<file path="src/rtl/cordic_iter.sv">
// Folded polar CORDIC engine: STEPS micro-rotations per clock,
// rotating or vectoring per transaction, ready/valid on both sides.
module cordic_iter #(
    parameter int WIDTH      = 16,
    parameter int ITERATIONS = WIDTH + 2,
    parameter int GUARD_BITS = ITERATIONS - 1,
    parameter int STEPS      = 1,
    parameter int TAG_WIDTH  = 4
) (
    input  logic                 clk,
    input  logic                 reset,
    input  logic                 in_valid,
    output logic                 in_ready,
    input  logic                 in_mode,
    input  logic [TAG_WIDTH-1:0] in_tag,
    input  logic [WIDTH-1:0]     x0,
    input  logic [WIDTH-1:0]     y0,
    input  logic [WIDTH-1:0]     z0,
    output logic                 out_valid,
    input  logic                 out_ready,
    output logic [TAG_WIDTH-1:0] out_tag,
    output logic [WIDTH:0]       x,
    output logic [WIDTH:0]       y,
    output logic [WIDTH-1:0]     z
);

    localparam int XW = WIDTH + GUARD_BITS + 1;
    localparam int ZW = WIDTH + GUARD_BITS;
    localparam int CW = (ITERATIONS > 1) ? $clog2(ITERATIONS) : 1;
    localparam logic [CW-1:0] LAST = CW'(ITERATIONS - STEPS);
    localparam logic [CW-1:0] STEP_INC = CW'(STEPS);
    localparam logic [WIDTH-1:0] QUARTER = WIDTH'(1) << (WIDTH - 2);
    localparam logic [XW-1:0] HALF_X = XW'(1) << (GUARD_BITS - 1);
    localparam logic [ZW-1:0] HALF_Z = ZW'(1) << (GUARD_BITS - 1);
    localparam real PI = 3.14159265358979323846;

    if ((ITERATIONS % STEPS) != 0) begin : g_bad_steps
        $error("cordic_iter: STEPS must divide ITERATIONS");
    end

    function automatic real atan_series(real t);
        real sum, term, t2;
        sum  = 0.0;
        term = t;
        t2   = t * t;
        for (int k = 0; k < 40; k++) begin
            if (k % 2 == 0) sum = sum + term / $itor(2 * k + 1);
            else            sum = sum - term / $itor(2 * k + 1);
            term = term * t2;
        end
        return sum;
    endfunction

    // Angle unit: pi maps to 2**(ZW-1) at internal precision
    function automatic logic [ZW-1:0] atan_fix(int i);
        real t, scale, a;
        t     = 1.0;
        scale = 1.0;
        for (int j = 0; j < i; j++) t = t / 2.0;
        for (int j = 0; j < ZW - 1; j++) scale = scale * 2.0;
        a = (i == 0) ? PI / 4.0 : atan_series(t);
        return ZW'(longint'(scale / PI * a));
    endfunction

    logic [ZW-1:0] atan_tab [ITERATIONS];

    for (genvar g = 0; g < ITERATIONS; g++) begin : g_atan
        localparam logic [ZW-1:0] ATAN_G = atan_fix(g);
        assign atan_tab[g] = ATAN_G;
    end

    typedef enum logic [1:0] {IDLE, ITER, ROUND, DONE} state_t;

    state_t               state, state_n;
    logic                 load;
    logic                 mode;
    logic [TAG_WIDTH-1:0] tag;
    logic [CW-1:0]        cnt, idx;
    logic signed [XW-1:0] xr, yr, px, py, sx, sy, dx, dy, rx, ry;
    logic signed [ZW-1:0] zr, pz, sz, rz;
    logic [WIDTH:0]       xe, ye, xm, ym;
    logic [WIDTH-1:0]     zq;
    logic                 pos_turn, neg_turn;
    logic                 unused_lsbs;

    assign pos_turn = in_mode ? (x0[WIDTH-1] & ~y0[WIDTH-1])
                              : (z0[WIDTH-1:WIDTH-2] == 2'b10);
    assign neg_turn = in_mode ? (x0[WIDTH-1] & y0[WIDTH-1])
                              : (z0[WIDTH-1:WIDTH-2] == 2'b01);

    // Extend before negating so the most negative operand survives
    always_comb begin
        xe = {x0[WIDTH-1], x0};
        ye = {y0[WIDTH-1], y0};
        xm = xe;
        ym = ye;
        zq = z0;
        unique case (1'b1)
            pos_turn: begin xm = ye;  ym = -xe; zq = z0 + QUARTER; end
            neg_turn: begin xm = -ye; ym = xe;  zq = z0 - QUARTER; end
            default: ;
        endcase
        px = {xm, {GUARD_BITS{1'b0}}};
        py = {ym, {GUARD_BITS{1'b0}}};
        pz = {zq, {GUARD_BITS{1'b0}}};
    end

    always_comb begin
        sx  = xr;
        sy  = yr;
        sz  = zr;
        idx = cnt;
        dx  = '0;
        dy  = '0;
        for (int s = 0; s < STEPS; s++) begin
            idx = cnt + CW'(s);
            dx  = sy >>> idx;
            dy  = sx >>> idx;
            if (mode ? !sy[XW-1] : sz[ZW-1]) begin
                sx = sx + dx;
                sy = sy - dy;
                sz = sz + atan_tab[idx];
            end else begin
                sx = sx - dx;
                sy = sy + dy;
                sz = sz - atan_tab[idx];
            end
        end
    end

    assign rx = xr + HALF_X;
    assign ry = yr + HALF_X;
    assign rz = zr + HALF_Z;
    assign unused_lsbs = ^{rx[GUARD_BITS-1:0], ry[GUARD_BITS-1:0],
                           rz[GUARD_BITS-1:0]};

    always_comb begin
        state_n  = state;
        in_ready = 1'b0;
        load     = 1'b0;
        unique case (state)
            IDLE: begin
                in_ready = 1'b1;
                if (in_valid) begin
                    load    = 1'b1;
                    state_n = ITER;
                end
            end
            ITER: if (cnt == LAST) state_n = ROUND;
            ROUND: state_n = DONE;
            DONE: begin
                in_ready = out_ready;
                if (out_ready) begin
                    if (in_valid) begin
                        load    = 1'b1;
                        state_n = ITER;
                    end else begin
                        state_n = IDLE;
                    end
                end
            end
            default: state_n = IDLE;
        endcase
    end

    always_ff @(posedge clk or posedge reset) begin
        if (reset) state <= IDLE;
        else       state <= state_n;
    end

    always_ff @(posedge clk or posedge reset) begin
        if (reset) begin
            mode      <= 1'b0;
            tag       <= '0;
            xr        <= '0;
            yr        <= '0;
            zr        <= '0;
            cnt       <= '0;
            out_valid <= 1'b0;
            out_tag   <= '0;
            x         <= '0;
            y         <= '0;
            z         <= '0;
        end else begin
            if (load) begin
                mode <= in_mode;
                tag  <= in_tag;
                xr   <= px;
                yr   <= py;
                zr   <= pz;
                cnt  <= '0;
            end else if (state == ITER) begin
                xr  <= sx;
                yr  <= sy;
                zr  <= sz;
                cnt <= cnt + STEP_INC;
            end
            if (state == ROUND) begin
                x         <= rx[XW-1:GUARD_BITS];
                y         <= ry[XW-1:GUARD_BITS];
                z         <= rz[ZW-1:GUARD_BITS];
                out_tag   <= tag;
                out_valid <= 1'b1;
            end else if (state == DONE && out_ready) begin
                out_valid <= 1'b0;
            end
        end
    end

endmodule
</file>
<file path="config.mk">
export PLATFORM = asap7
export DESIGN_NAME = cordic_iter
export DESIGN_NICKNAME = d
export VERILOG_FILES = /design/src/rtl/cordic_iter.sv
export SDC_FILE = /design/constraint.sdc
export NUM_CORES = 1
export LEC_CHECK = 0
export ABC_CLOCK_PERIOD_IN_PS = 2500
export BUFFER_PORTS_ARGS = -buffer_cell BUFx2_ASAP7_75t_R
export CORE_UTILIZATION = 55
export CORNER = TC
export CTS_BUF_LIST = BUFx4_ASAP7_75t_R BUFx8_ASAP7_75t_R BUFx16f_ASAP7_75t_R
export DETAILED_ROUTE_END_ITERATION = 8
export HOLD_SLACK_MARGIN = 2.0
export PLACE_DENSITY = 0.81
export SYNTH_ARGS = -nofsm -noshare
export SYNTH_HDL_FRONTEND = slang
export SYNTH_SLANG_ARGS = --single-unit
</file>
<file path="constraint.sdc">
# times in ps, capacitances in fF
create_clock -name clk -period 2500 [get_ports clk]
set_clock_uncertainty 10 [all_clocks]
set_input_delay 375 -clock clk [delete_from_list [all_inputs] [get_ports clk]]
set_output_delay 375 -clock clk [all_outputs]
set_load 0.5 [all_outputs]
</file>
-- Yosys cells after proc, flatten, opt, wreduce, memory -nomap -nowiden
Memory sizes are Yosys's and may differ from the RTL's.
Index checks and enable logic that the tools add are counted.
- add/subtract/negate cells: 14
- multipliers: 0
- div/mod/pow operators: 0
- order comparisons: 1
- eq/ne operators: 9
- shifts and indexed selects: 2
- muxes and demuxes: 30
- bitwise logic cells: 4
- reductions and logical operators: 6
- operator list (operator ; count):
    34-bit 2-to-1 mux ; 6
    33-bit 2-to-1 mux ; 5
    34-bit by 17-bit adder with 34-bit output, second input constant ; 2
    34-bit adder ; 2
    17-bit one-hot mux with 2 select lines ; 2
    34-bit by 5-bit >>> shifter with 34-bit output ; 2
    34-bit subtractor ; 2
    17-bit negator ; 2
    33-bit by 17-bit adder with 33-bit output, second input constant ; 1
    33-bit adder ; 1
    33-bit subtractor ; 1
    16-bit one-hot mux with 2 select lines ; 1
    16-bit by 15-bit adder with 16-bit output, second input constant ; 1
    16-bit by 15-bit subtractor with 16-bit output, second input constant ; 1
    5-bit 2-to-1 mux ; 2
    1-bit 2-to-1 mux ; 8
    2-bit one-hot mux with 4 select lines ; 1
    2-bit == test, second input constant ; 3
    6-bit greater-or-equal comparator, second input constant ; 1
    2-bit 2-to-1 mux ; 3
    2-bit != test, second input constant ; 3
    5-bit inverter with 6-bit output ; 1
    5-bit by 1-bit adder with 5-bit output, second input constant ; 1
    5-bit == test, second input constant ; 1
    other kinds (9) ; 13
- flip-flop bits (word level): 168
- bits in latches: 0
- memory bits (writable): 0
- bits in read-only memories: 1056
- output and inout bits: 56
- logic and storage cells: 79
- memories: 1
- memories (name ; words ; width ; rd ports ; clocked after memory_dff ; wr ports ; RTL line ; RTL):
    (no name shown) ; 32 ; 33 ; 1 ; 0 ; 0 ; 126 ; sz = sz - atan_tab[idx];

-- Longest topological paths before layout
Gate-level depths: netlist of run 1.
- word-level depth: 8
- mapped depth: 26

-- Worst setup path before layout of run 1
OpenSTA, ideal clock, no wires.
- path type: register -> register
- start: reg yr[33]
- end: reg zr[30]
- arrival time: 879.8 ps
- required time: 2471.1 ps
- path slack: 1591.3 ps
- stages on the path, launching flop included: 27
- buffers on the path: 8
- period minus slack after synthesis: 908.7 ps
- path through: DFFASRHQNx1 > BUFx2 > NOR2x1 > AO21x1 > BUFx2 > BUFx2 > BUFx2 > BUFx2 > BUFx2 > BUFx2 > BUFx2 > AND2x2 > XNOR2x2 > FAx1 > OA31x2 > OA31x2 > MAJx2 > AOI221x1 > OA22x2 > OA21x2 > OA21x2 > OA31x2 > OR4x1 > OA211x2 > OA21x2 > XNOR2x2 > OA21x2
- word-level cells in the longest chain between the ends: 5
- ends and longest elaborated chain (item ; RTL line ; RTL):
    from (decl) ; 79 ; logic signed [XW-1:0] xr, yr, px, py, sx, sy, dx, dy, rx, ry;
    from (signal assigned) ; 189 ; yr <= py;
    from (signal assigned) ; 194 ; yr <= sy;
    1-bit logical NOT ; 119 ; if (mode ? !sy[XW-1] : sz[ZW-1]) begin
    1-bit 2-to-1 mux ; 119 ;
    33-bit 2-to-1 mux ; 119 ;
    33-bit 2-to-1 mux ; 192 ; end else if (state == ITER) begin
    33-bit 2-to-1 mux ; 185 ; if (load) begin
    to (signal assigned) ; 190 ; zr <= pz;
    to (signal assigned) ; 195 ; zr <= sz;
    to (decl) ; 80 ; logic signed [ZW-1:0] zr, pz, sz, rz;
Every way passes these cells. The select of a mux whose other input is x is not followed.
A chain may end at the register's enable or synchronous reset.

-- Worst setup path after layout of run 1
- start: reg cnt[0]
- end: reg xr[32]
- word-level cells in the longest chain between the ends: 5
- elaborated cells on any way between the ends: 6
- ends and longest elaborated chain (item ; RTL line ; RTL):
    from (decl) ; 78 ; logic [CW-1:0] cnt, idx;
    from (signal assigned) ; 196 ; cnt <= cnt + STEP_INC;
    34-bit by 5-bit >>> shifter with 34-bit output * ; 117 ; dx = sy >>> idx;
    34-bit subtractor or 34-bit adder (tied branches) ; 124, 120 ;
    34-bit 2-to-1 mux * ; 119 ;
    34-bit 2-to-1 mux * ; 192 ;
    34-bit 2-to-1 mux * ; 185 ;
    to (signal assigned) ; 188 ; xr <= px;
    to (decl) ; 79 ;
Every way passes the cells marked *; elsewhere a longest branch is shown, timed or not. The select of a mux whose other input is x is not followed.

==> summary.md, run 1 <==
| Metric | Value |
|---|---|
| CP delay by family, top | simple AND/OR/NAND/NOR gates |
| Post-synthesis compound-gate area fraction | 0.349 |
| Post-CTS Setup Bufs | 0 |
| CP max stage delay | 124 ps |
| Post-synthesis adder-cell area fraction | 0.0228 |
| Fillers | 3780 |
| Placed insts | 3707 |
| Max Cap Viol | 0 |
| FFs w/ async S/R, synth | 1.00 |
| Seq/Total Area, Yosys | 0.159 |
| Final Net Count | 3539 |
| Drt first pass iters | 5 |
| Worst-path fanout max | 69 |
| Vias | 34.7k |
| Final Hold Viols | 0 |
| Setup-failing EPs final | 0 |
| Final min period | 1112 ps |
| Largest net degree at the start of global routing | 153 |
| Xor and xnor area share after synthesis | 0.112 |
| Kind of start point of the critical path | register |
| FMAX | 0.899 GHz |
| DR DRC count | 0 |
| CP required | 2553 ps |
| N_diodes | 0 |
| Synth top cells by count | AO21x1, OR3x1, BUFx2 |
| Die Span Y | 29.0 µm |
| Syn_area_per_cell | 0.117 µm² |
| H-tree depth | 4 |
| Post-CTS sizing | 0 |
| Crit path buffers/inverters | 2 |
| Synth-to-layout area growth | 3.67% |
| CTS Buf Count | 17 |
| First-pass GRT wire length | 16.6 mm |
| Port Buf Inserts | 112 |
| DIE WIDTH | 29.0 µm |
| FF+latch count, synth | 168 |
| Slew HR | 0.150 |
| Status | finished clean |
| Multi-input logic area | 307 µm² |
| Setup crit end kind | register |
| Crit Path Class | register to register |
| Total GRT Usage | 0.157 |
| Worst EP arrival | 1165 ps |
| Slew Viols, Final | 0 |
| Slowest CP cell | DFFASRHQNx1 |
| CTS tree | done |
| Final wirelength | 11.2 mm |
| Post-Syn Instances | 3423 |
| WL M3 | 5.45 mm |
| Number of routed nets with antenna violations | 0 |
| Mapped Area | 401 µm² |
| Later-pin clock latency in the skew report | 89 ps |
| Count leader, synth | AO21x1 |
| Number of global-route vias before repair | 29.7k |
| RSZ-0062 raised after global routing | false |
| Warnings from Yosys | 1 |
| M2 WL | 3.41 mm |
| Core Area | 720 µm² |
| First DRT Iteration DRCs | 1155 |
| Sum Neg Setup Slack | 0 ps |
| Share of layout cells above drive strength 1 | 0.378 |
| # hold bufs at CTS | 0 |
| Global placement routability congestion | 0.700 |
| Post-synth cell types | 49 |
| Wire length per cell | 3.00 µm |
| Max clock buf depth | 2 |
| Fin crit share | 0.445 |
| Simple-gate share of the synthesized area | 0.282 |
| Initial Utilization | 0.556 |
| Root Buffer | BUFx8 |
| FP Rows | 99 |
| Io pins | 113 |
| Hold/Removal Path Class | register to register |
| Clock Pin Slew Worst Setup and Hold Paths | 19 ps |
| DIE AREA | 840 µm² |
| M4 routed WL | 1.94 mm |
| Non-filler instance count after layout | 3740 |
| Largest family of logic cells by synthesized area | compound AO/OA/AOI/OAI gates |
| Synth top area cells | DFFASRHQNx1, XNOR2x2, AO21x1 |
| Worst Max-Slew Pin Slew | 272 ps |
| Post-synth top area cell | DFFASRHQNx1 |
| DP HPWL | 8.32 mm |
| Post-detailed-route via-to-cell ratio | 9.28 |
| Top FF cell, synth | DFFASRHQNx1 |
| Total clock sinks | 168 |
| GRT overflow | 0 |
| Reg area | 63.7 µm² |
| Post-synth top area share | 0.159 |
| CP Cell Sequence | INVx2 -> BUFx3 -> OA211x2 -> OR3x1 -> AO33x2 -> OR2x2 -> OR5x1 -> OR5x1 -> AO221x1 -> XNOR2x1 -> OR4x1 -> OR4x1 -> OA221x2 -> OA21x2 -> AOI221x1 -> AND5x1 -> XNOR2x1 -> AO21x2 |
==> cells in the final DEF (no fill, tap or decap), types with 72 or more instances in the layout <==
| cell type | n |
|---|---|
| TIEHIx1 | 168 |
| AND3x1 | 152 |
| NAND2x1 | 239 |
| INVx1 | 220 |
| OR2x2 | 139 |
| AND2x2 | 166 |
| OA21x2 | 191 |
| BUFx2 | 112 |
| DFFASRHQNx1 | 168 |
| XOR2x2 | 72 |
| OR3x1 | 260 |
| OAI21x1 | 114 |
| XNOR2x2 | 197 |
| AO21x1 | 328 |
| NOR2x1 | 95 |
| OA211x2 | 211 |
==> tightest hold or removal path, stage by stage, from the launching register on <==
cell and delay [ps]:
DFFASRHQNx1 62, NAND2x1 12, OA21x2 16
==> layer usage <==
metal,vias up,part of all wire,track usage
M1,12343,-,-
M2,18652,0.30,0.351
M3,3283,0.49,0.317
M4,390,0.17,0.0610
M5,24,0.035,0.0360
M6,0,0.0034,0
M7,-,0,0
==> flip-flops by register name, indices dropped and copies added (netlist names) <==
register / flops
tag: 4
cnt: 5
y: 17
yr: 34
x: 17
mode: 1
z: 16
state: 2
out_tag: 4
out_valid: 1
zr: 33
xr: 34
==> cell type report <==
type,count,share of cell area
Clock buffer,17,0.0128
Sequential cell,168,0.153
Tap cell,248,0.0174
Multi-Input combinational cell,2757,0.738
Clock inverter,15,0.00899
Inverter,225,0.0239
Tie cell,168,0.0177
Timing Repair Buffer,142,0.0278
==> cells by family after synthesis <==
| kind of cell | after synthesis |
|---|---|
| compound gates | 1185 |
| xor+xnor | 279 |
| fa+ha+maj | 68 |
| buf+inv | 497 |
| flops | 168 |
| other cells | 1 |
| simple gates | 1225 |
==> worst paths after layout <==
check,start,end,slack (ps),cells past startpoint
setup / recovery,cnt[0],xr[32],1388,18
hold / removal,tag[1],out_tag[1],56,2
setup reg to reg,cnt[0],xr[32],1388,18
hold reg to reg,tag[1],out_tag[1],56,2
max in group asynchronous,reset,xr[21],1913,4
min in group asynchronous,reset,zr[10],293,2
==> through the flow <==
stage                     area [µm²]  setup WS [ps]  utilization  hold slack, ps
final                            415           1388        0.577            56.2
after global routing             415           1380        0.577            58.7
after CTS                        415           1427        0.576            56.7
after detailed placement         406           1437        0.564            58.3
after global placement           406           1444        0.564            58.1
after floorplan                  408           1591            -            55.5
Power of run 1 is not shown: default switching activity piles up to over one toggle a cycle in this logic, so the estimate is an artifact.
==> run 2, diff against run 1 <==
Settings changed: ABC_CLOCK_PERIOD_IN_PS 2500 to 1160.
Clock period 2500 ps to 1160 ps, I/O delays scaled along.
==> summary.md, run 2 (synthesis gave the netlist of run 1 again) <==
| Metric | Value |
|---|---|
| Status | finished with violations |
| Violated checks | max-slew violations |
| Final Hold Viols | 0 |
| Final Net Count | 3545 |
| Port Buf Inserts | 112 |
| Fin crit share | 0.885 |
| Number of global-route vias before repair | 29.3k |
| Setup WS pre-CTS | 165 ps |
| Synth-to-layout area growth | 3.88% |
| Crit Path Class | register to register |
| Clock Pin Slew Worst Setup and Hold Paths | 18 ps |
| Root Buffer | BUFx8 |
| FMAX | 0.974 GHz |
| Final Instance Area | 416 µm² |
| FP Rows | 99 |
| Sum Neg Setup Slack | 0 ps |
| CP Cell Sequence | BUFx6f -> OA211x2 -> OR3x1 -> AO33x2 -> OR2x2 -> OR5x1 -> OR5x1 -> AO221x1 -> XNOR2x1 -> OR4x1 -> OR4x1 -> OA221x2 -> OA21x2 -> AOI221x1 -> AND5x1 -> XNOR2x1 -> AO21x2 |
| Setup-failing EPs final | 0 |
| Io pins | 113 |
| DIE WIDTH | 29.0 µm |
| M2 WL | 3.42 mm |
| GRT overflow | 0 |
| Top flop regs | xr: 34 flops, yr: 34 flops, zr: 33 flops |
| CP required | 1212 ps |
| Largest net degree at the start of global routing | 130 |
| DR DRC count | 0 |
| Total clock sinks | 168 |
| Global placement routability congestion | 0.667 |
| Total GRT Usage | 0.155 |
| Wire length per cell | 2.97 µm |
| Slew HR | -0.0481 |
| Drt first pass iters | 8 |
| Final worst slack | 133 ps |
| DIE AREA | 840 µm² |
| Commonest non-fill, non-tap cells in the layout | AO21x1, OR3x1, NAND2x1 |
| Slew Viols, Final | 25 |
| # hold bufs at CTS | 0 |
| CTS Buf Count | 17 |
| Kind of start point of the critical path | register |
| CP max stage delay | 107 ps |
| Worst EP arrival | 1079 ps |
| Fillers | 3836 |
| Vias | 34.7k |
| Number of routed nets with antenna violations | 0 |
| M4 routed WL | 1.84 mm |
| Final min period | 1027 ps |
| H-tree depth | 4 |
| Worst-path fanout max | 129 |
| CTS tree | done |
| Final wirelength | 11.1 mm |
| Hold/Removal Path Class | register to register |
| N_diodes | 0 |
| Worst Max-Slew Pin Slew | 335 ps |
| Max clock buf depth | 2 |
| DP HPWL | 8.24 mm |
| Die Span Y | 29.0 µm |
| Setup crit end kind | register |
| Share of layout cells above drive strength 1 | 0.379 |
| Commonest non-fill, non-tap cell in the layout | AO21x1 |
| Post-detailed-route via-to-cell ratio | 9.27 |
| Placed cell area | 407 µm² |
| Later-pin clock latency in the skew report | 95 ps |
| Initial Utilization | 0.556 |
| Max Cap Viol | 0 |
| First DRT Iteration DRCs | 1119 |
| WL M3 | 5.47 mm |
| Core Area | 720 µm² |
| First-pass GRT wire length | 16.4 mm |
| RSZ-0062 raised after global routing | false |
| Post-CTS Setup Bufs | 0 |
| Post-CTS sizing | 0 |
| Slowest CP cell | OA211x2 |
==> run 2: stage by stage <==
step,hold slack (ps),utilization,instances
6_report,53.1,0.578,3746
3_3_place_gp,59.6,0.565,3713
5_1_grt,55.0,0.578,3746
2_1_floorplan,55.5,-,3590
3_5_place_dp,59.7,0.565,3713
4_1_cts,54.5,0.578,3745
==> run 2: cell type report <==
cell class / count / area (µm²) / area share
clock buffer: 18 / 5.41 / 0.0130
multi-input combinational: 2757 / 307 / 0.737
sequential: 168 / 63.7 / 0.153
tap: 248 / 7.23 / 0.0174
timing repair buffer: 148 / 12.4 / 0.0297
inverter: 225 / 9.94 / 0.0239
clock inverter: 14 / 3.65 / 0.00876
tie: 168 / 7.35 / 0.0177
==> run 2: metal layers <==
metal  track usage  share of wire
M5          0.0358          0.033
M3           0.318           0.49
M2           0.354           0.31
M4          0.0462           0.17
M7               0              0
M6               0         0.0014
==> run 2: final timing paths <==
| path | startpoint | end | slack [ps] | cells after the start |
|---|---|---|---|---|
| worst max-delay path | cnt[0] | xr[32] | 133 | 17 |
| worst min-delay path | tag[1] | out_tag[1] | 53 | 2 |
| worst max register to register | cnt[0] | xr[32] | 133 | 17 |
| worst min register to register | tag[1] | out_tag[1] | 53 | 2 |
| max in group asynchronous | reset | xr[18] | 863 | 3 |
| min in group asynchronous | reset | zr[7] | 89 | 2 |
==> run 2: worst max-delay path: cells and delay by family, from the launching register on <==
family | cells | cell delay, ps
and+or+nand+nor | 7 | 399
xor gates and xnor gates | 2 | 58
AOI/OAI and AO/OA | 7 | 333
buffers and inverters | 1 | 50
DFF | 1 | 70
Power of run 2 is left out for the same reason.
==> run 3, diff against run 2 <==
Settings changed: ABC_AREA set to 1, SETUP_SLACK_MARGIN set to 2.0.
==> summary.md, run 3 <==
| Metric | Value |
|---|---|
| Post-CTS Setup Bufs | 0 |
| Syn_area_per_cell | 0.108 µm² |
| Top FF cell, synth | DFFASRHQNx1 |
| Crit Path Class | register to register |
| Total GRT Usage | 0.154 |
| DIE AREA | 1050 µm² |
| Post-Syn Instances | 4718 |
| Post-CTS sizing | 0 |
| Final min period | 998 ps |
| Post-synth top area cell | OAI21x1 |
| Worst-path fanout max | 86 |
| Vias | 41.7k |
| Later-pin clock latency in the skew report | 95 ps |
| FF+latch count, synth | 168 |
| Die Span Y | 32.4 µm |
| Final Hold Viols | 0 |
| FMAX | 1.00 GHz |
| DP HPWL | 10.9 mm |
| Number of cells on the worst hold path | 1 |
| CP required | 1213 ps |
| GRT overflow | 0 |
| Core Area | 916 µm² |
| Global placement routability congestion | 0.695 |
| Post-synth top area share | 0.162 |
| Commonest non-fill, non-tap cell in the layout | OAI21x1 |
| Count leader, synth | OAI21x1 |
| Status | finished with violations |
| Setup-failing EPs final | 0 |
| Seq/Total Area, Yosys | 0.126 |
| Sum Neg Setup Slack | 0 ps |
| RSZ-0062 raised after global routing | false |
| Cell count of the worst reg-to-reg path | 24 |
| N_diodes | 0 |
| Total clock sinks | 168 |
| Kind of start point of the critical path | register |
| Largest net degree at the start of global routing | 117 |
| Number of global-route vias before repair | 36.9k |
| Io pins | 113 |
| Final wirelength | 13.5 mm |
| Mapped Area | 507 µm² |
| Slew HR | -0.154 |
| First-pass GRT wire length | 20.2 mm |
| Clock Pin Slew Worst Setup and Hold Paths | 17 ps |
| Violated checks | max-slew violations |
| CTS Buf Count | 17 |
| Synth-to-layout area growth | 2.54% |
| Max clock buf depth | 2 |
| FP Rows | 112 |
| Drt first pass iters | 4 |
| H-tree depth | 4 |
| CP max stage delay | 124 ps |
| FFs w/ async S/R, synth | 1.00 |
| Initial Utilization | 0.554 |
| Port Buf Inserts | 112 |
| Worst Max-Slew Pin Slew | 369 ps |
| DR DRC count | 0 |
| Worst EP arrival | 1051 ps |
| DIE WIDTH | 32.4 µm |
| Commonest non-fill, non-tap cells in the layout | OAI21x1, AOI21x1, INVx1 |
| Crit path depth | 24 |
| Hold/Removal Path Class | register to register |
| CTS tree | done |
| Post-detailed-route via-to-cell ratio | 8.16 |
| Fin crit share | 0.860 |
| CP dominant cell by count | AOI21x1 |
| Slowest CP cell | DFFASRHQNx1 |
| Crit path buffers/inverters | 3 |
| Share of layout cells above drive strength 1 | 0.135 |
| Max Cap Viol | 0 |
| Wire length per cell | 2.65 µm |
| Number of routed nets with antenna violations | 0 |
| Warnings from Yosys | 1 |
| Slew Viols, Final | 74 |
| Synth top cells by count | OAI21x1, AOI21x1, INVx1 |
| Final Net Count | 4872 |
| First DRT Iteration DRCs | 804 |
| Setup crit end kind | register |
| CP delay by family, top | simple AND/OR/NAND/NOR gates |
| Synth top area cells | OAI21x1, AOI21x1, DFFASRHQNx1 |
| Root Buffer | BUFx8 |
| Top flop regs | xr: 34 flops, yr: 34 flops, zr: 33 flops |
| CP Cell Sequence | INVx6 -> BUFx10 -> OAI21x1 -> AOI21x1 -> OAI21x1 -> NAND2x1 -> OAI21x1 -> NOR2x2 -> NAND2x2 -> NOR2x2 -> AOI21x1 -> NOR2x2 -> NAND2x1 -> AOI21x1 -> NOR2x1 -> NAND2x1 -> NOR2x1 -> AND2x2 -> OAI21x1 -> AOI21x1 -> INVx1 -> AOI21x1 -> OAI21x1 -> AOI21x1 |
| Post-synth cell types | 44 |
| # hold bufs at CTS | 0 |
-- run 3: worst register-to-register path: cells and delay by family (launching register included) --
family,cells,stage delay (ps)
AO/OA/AOI/OAI,11,269
flip-flops,1,124
AND/OR/NAND/NOR,10,282
buffers and inverters,3,287
-- run 3: layer usage --
| metal | up-vias | track usage | wire length (µm) |
|---|---|---|---|
| M6 | 2 | 0 | 23 |
| M5 | 29 | 0.0310 | 382 |
| M1 | 15585 | - | - |
| M2 | 22376 | 0.338 | 4150 |
| M4 | 337 | 0.0667 | 2350 |
| M7 | - | 0 | 7 |
| M3 | 3339 | 0.313 | 6630 |
-- run 3: layout make-up --
class | instances | area [µm²]
fill | 4773 | 396
multi-input combinational | 3661 | 391
sequential | 168 | 63.7
inverter | 649 | 28.9
timing repair buffer | 147 | 12.6
tap | 281 | 8.19
tie | 168 | 7.35
clock buffer | 17 | 5.31
clock inverter | 15 | 3.34
-- run 3: stage by stage --
step | util | instances | setup WS (ps) | cell area, µm² | hold slack (ps)
after floorplan | - | 4885 | 502 | 515 | 44.8
after global placement | 0.558 | 5073 | 265 | 511 | 45.9
after detailed placement | 0.558 | 5073 | 248 | 511 | 46.5
after CTS | 0.567 | 5105 | 240 | 520 | 46.0
after global routing | 0.568 | 5106 | 171 | 520 | 47.1
final | 0.568 | 5106 | 162 | 520 | 45.9
-- run 3: final timing paths --
path / from / endpoint / slack (ps)
setup / recovery: cnt[1] / yr[29] / 162
hold / removal: x[8] / x[8] / 46
setup reg to reg: cnt[1] / yr[29] / 162
hold reg to reg: x[8] / x[8] / 46
max in group asynchronous: reset / x[0] / 890
min in group asynchronous: reset / tag[0] / 92
-- run 3: logic make-up after synthesis --
group / after synthesis / synth area share
XOR/XNOR: 122 / 0.0386
flip-flops: 168 / 0.126
adder cells (fa/ha/maj): 7 / 0.00224
other: 1 / 0.0000862
buffers and inverters: 888 / 0.104
AO/OA/AOI/OAI: 1760 / 0.395
AND/OR/NAND/NOR: 1772 / 0.335
Power of run 3 is left out for the same reason.
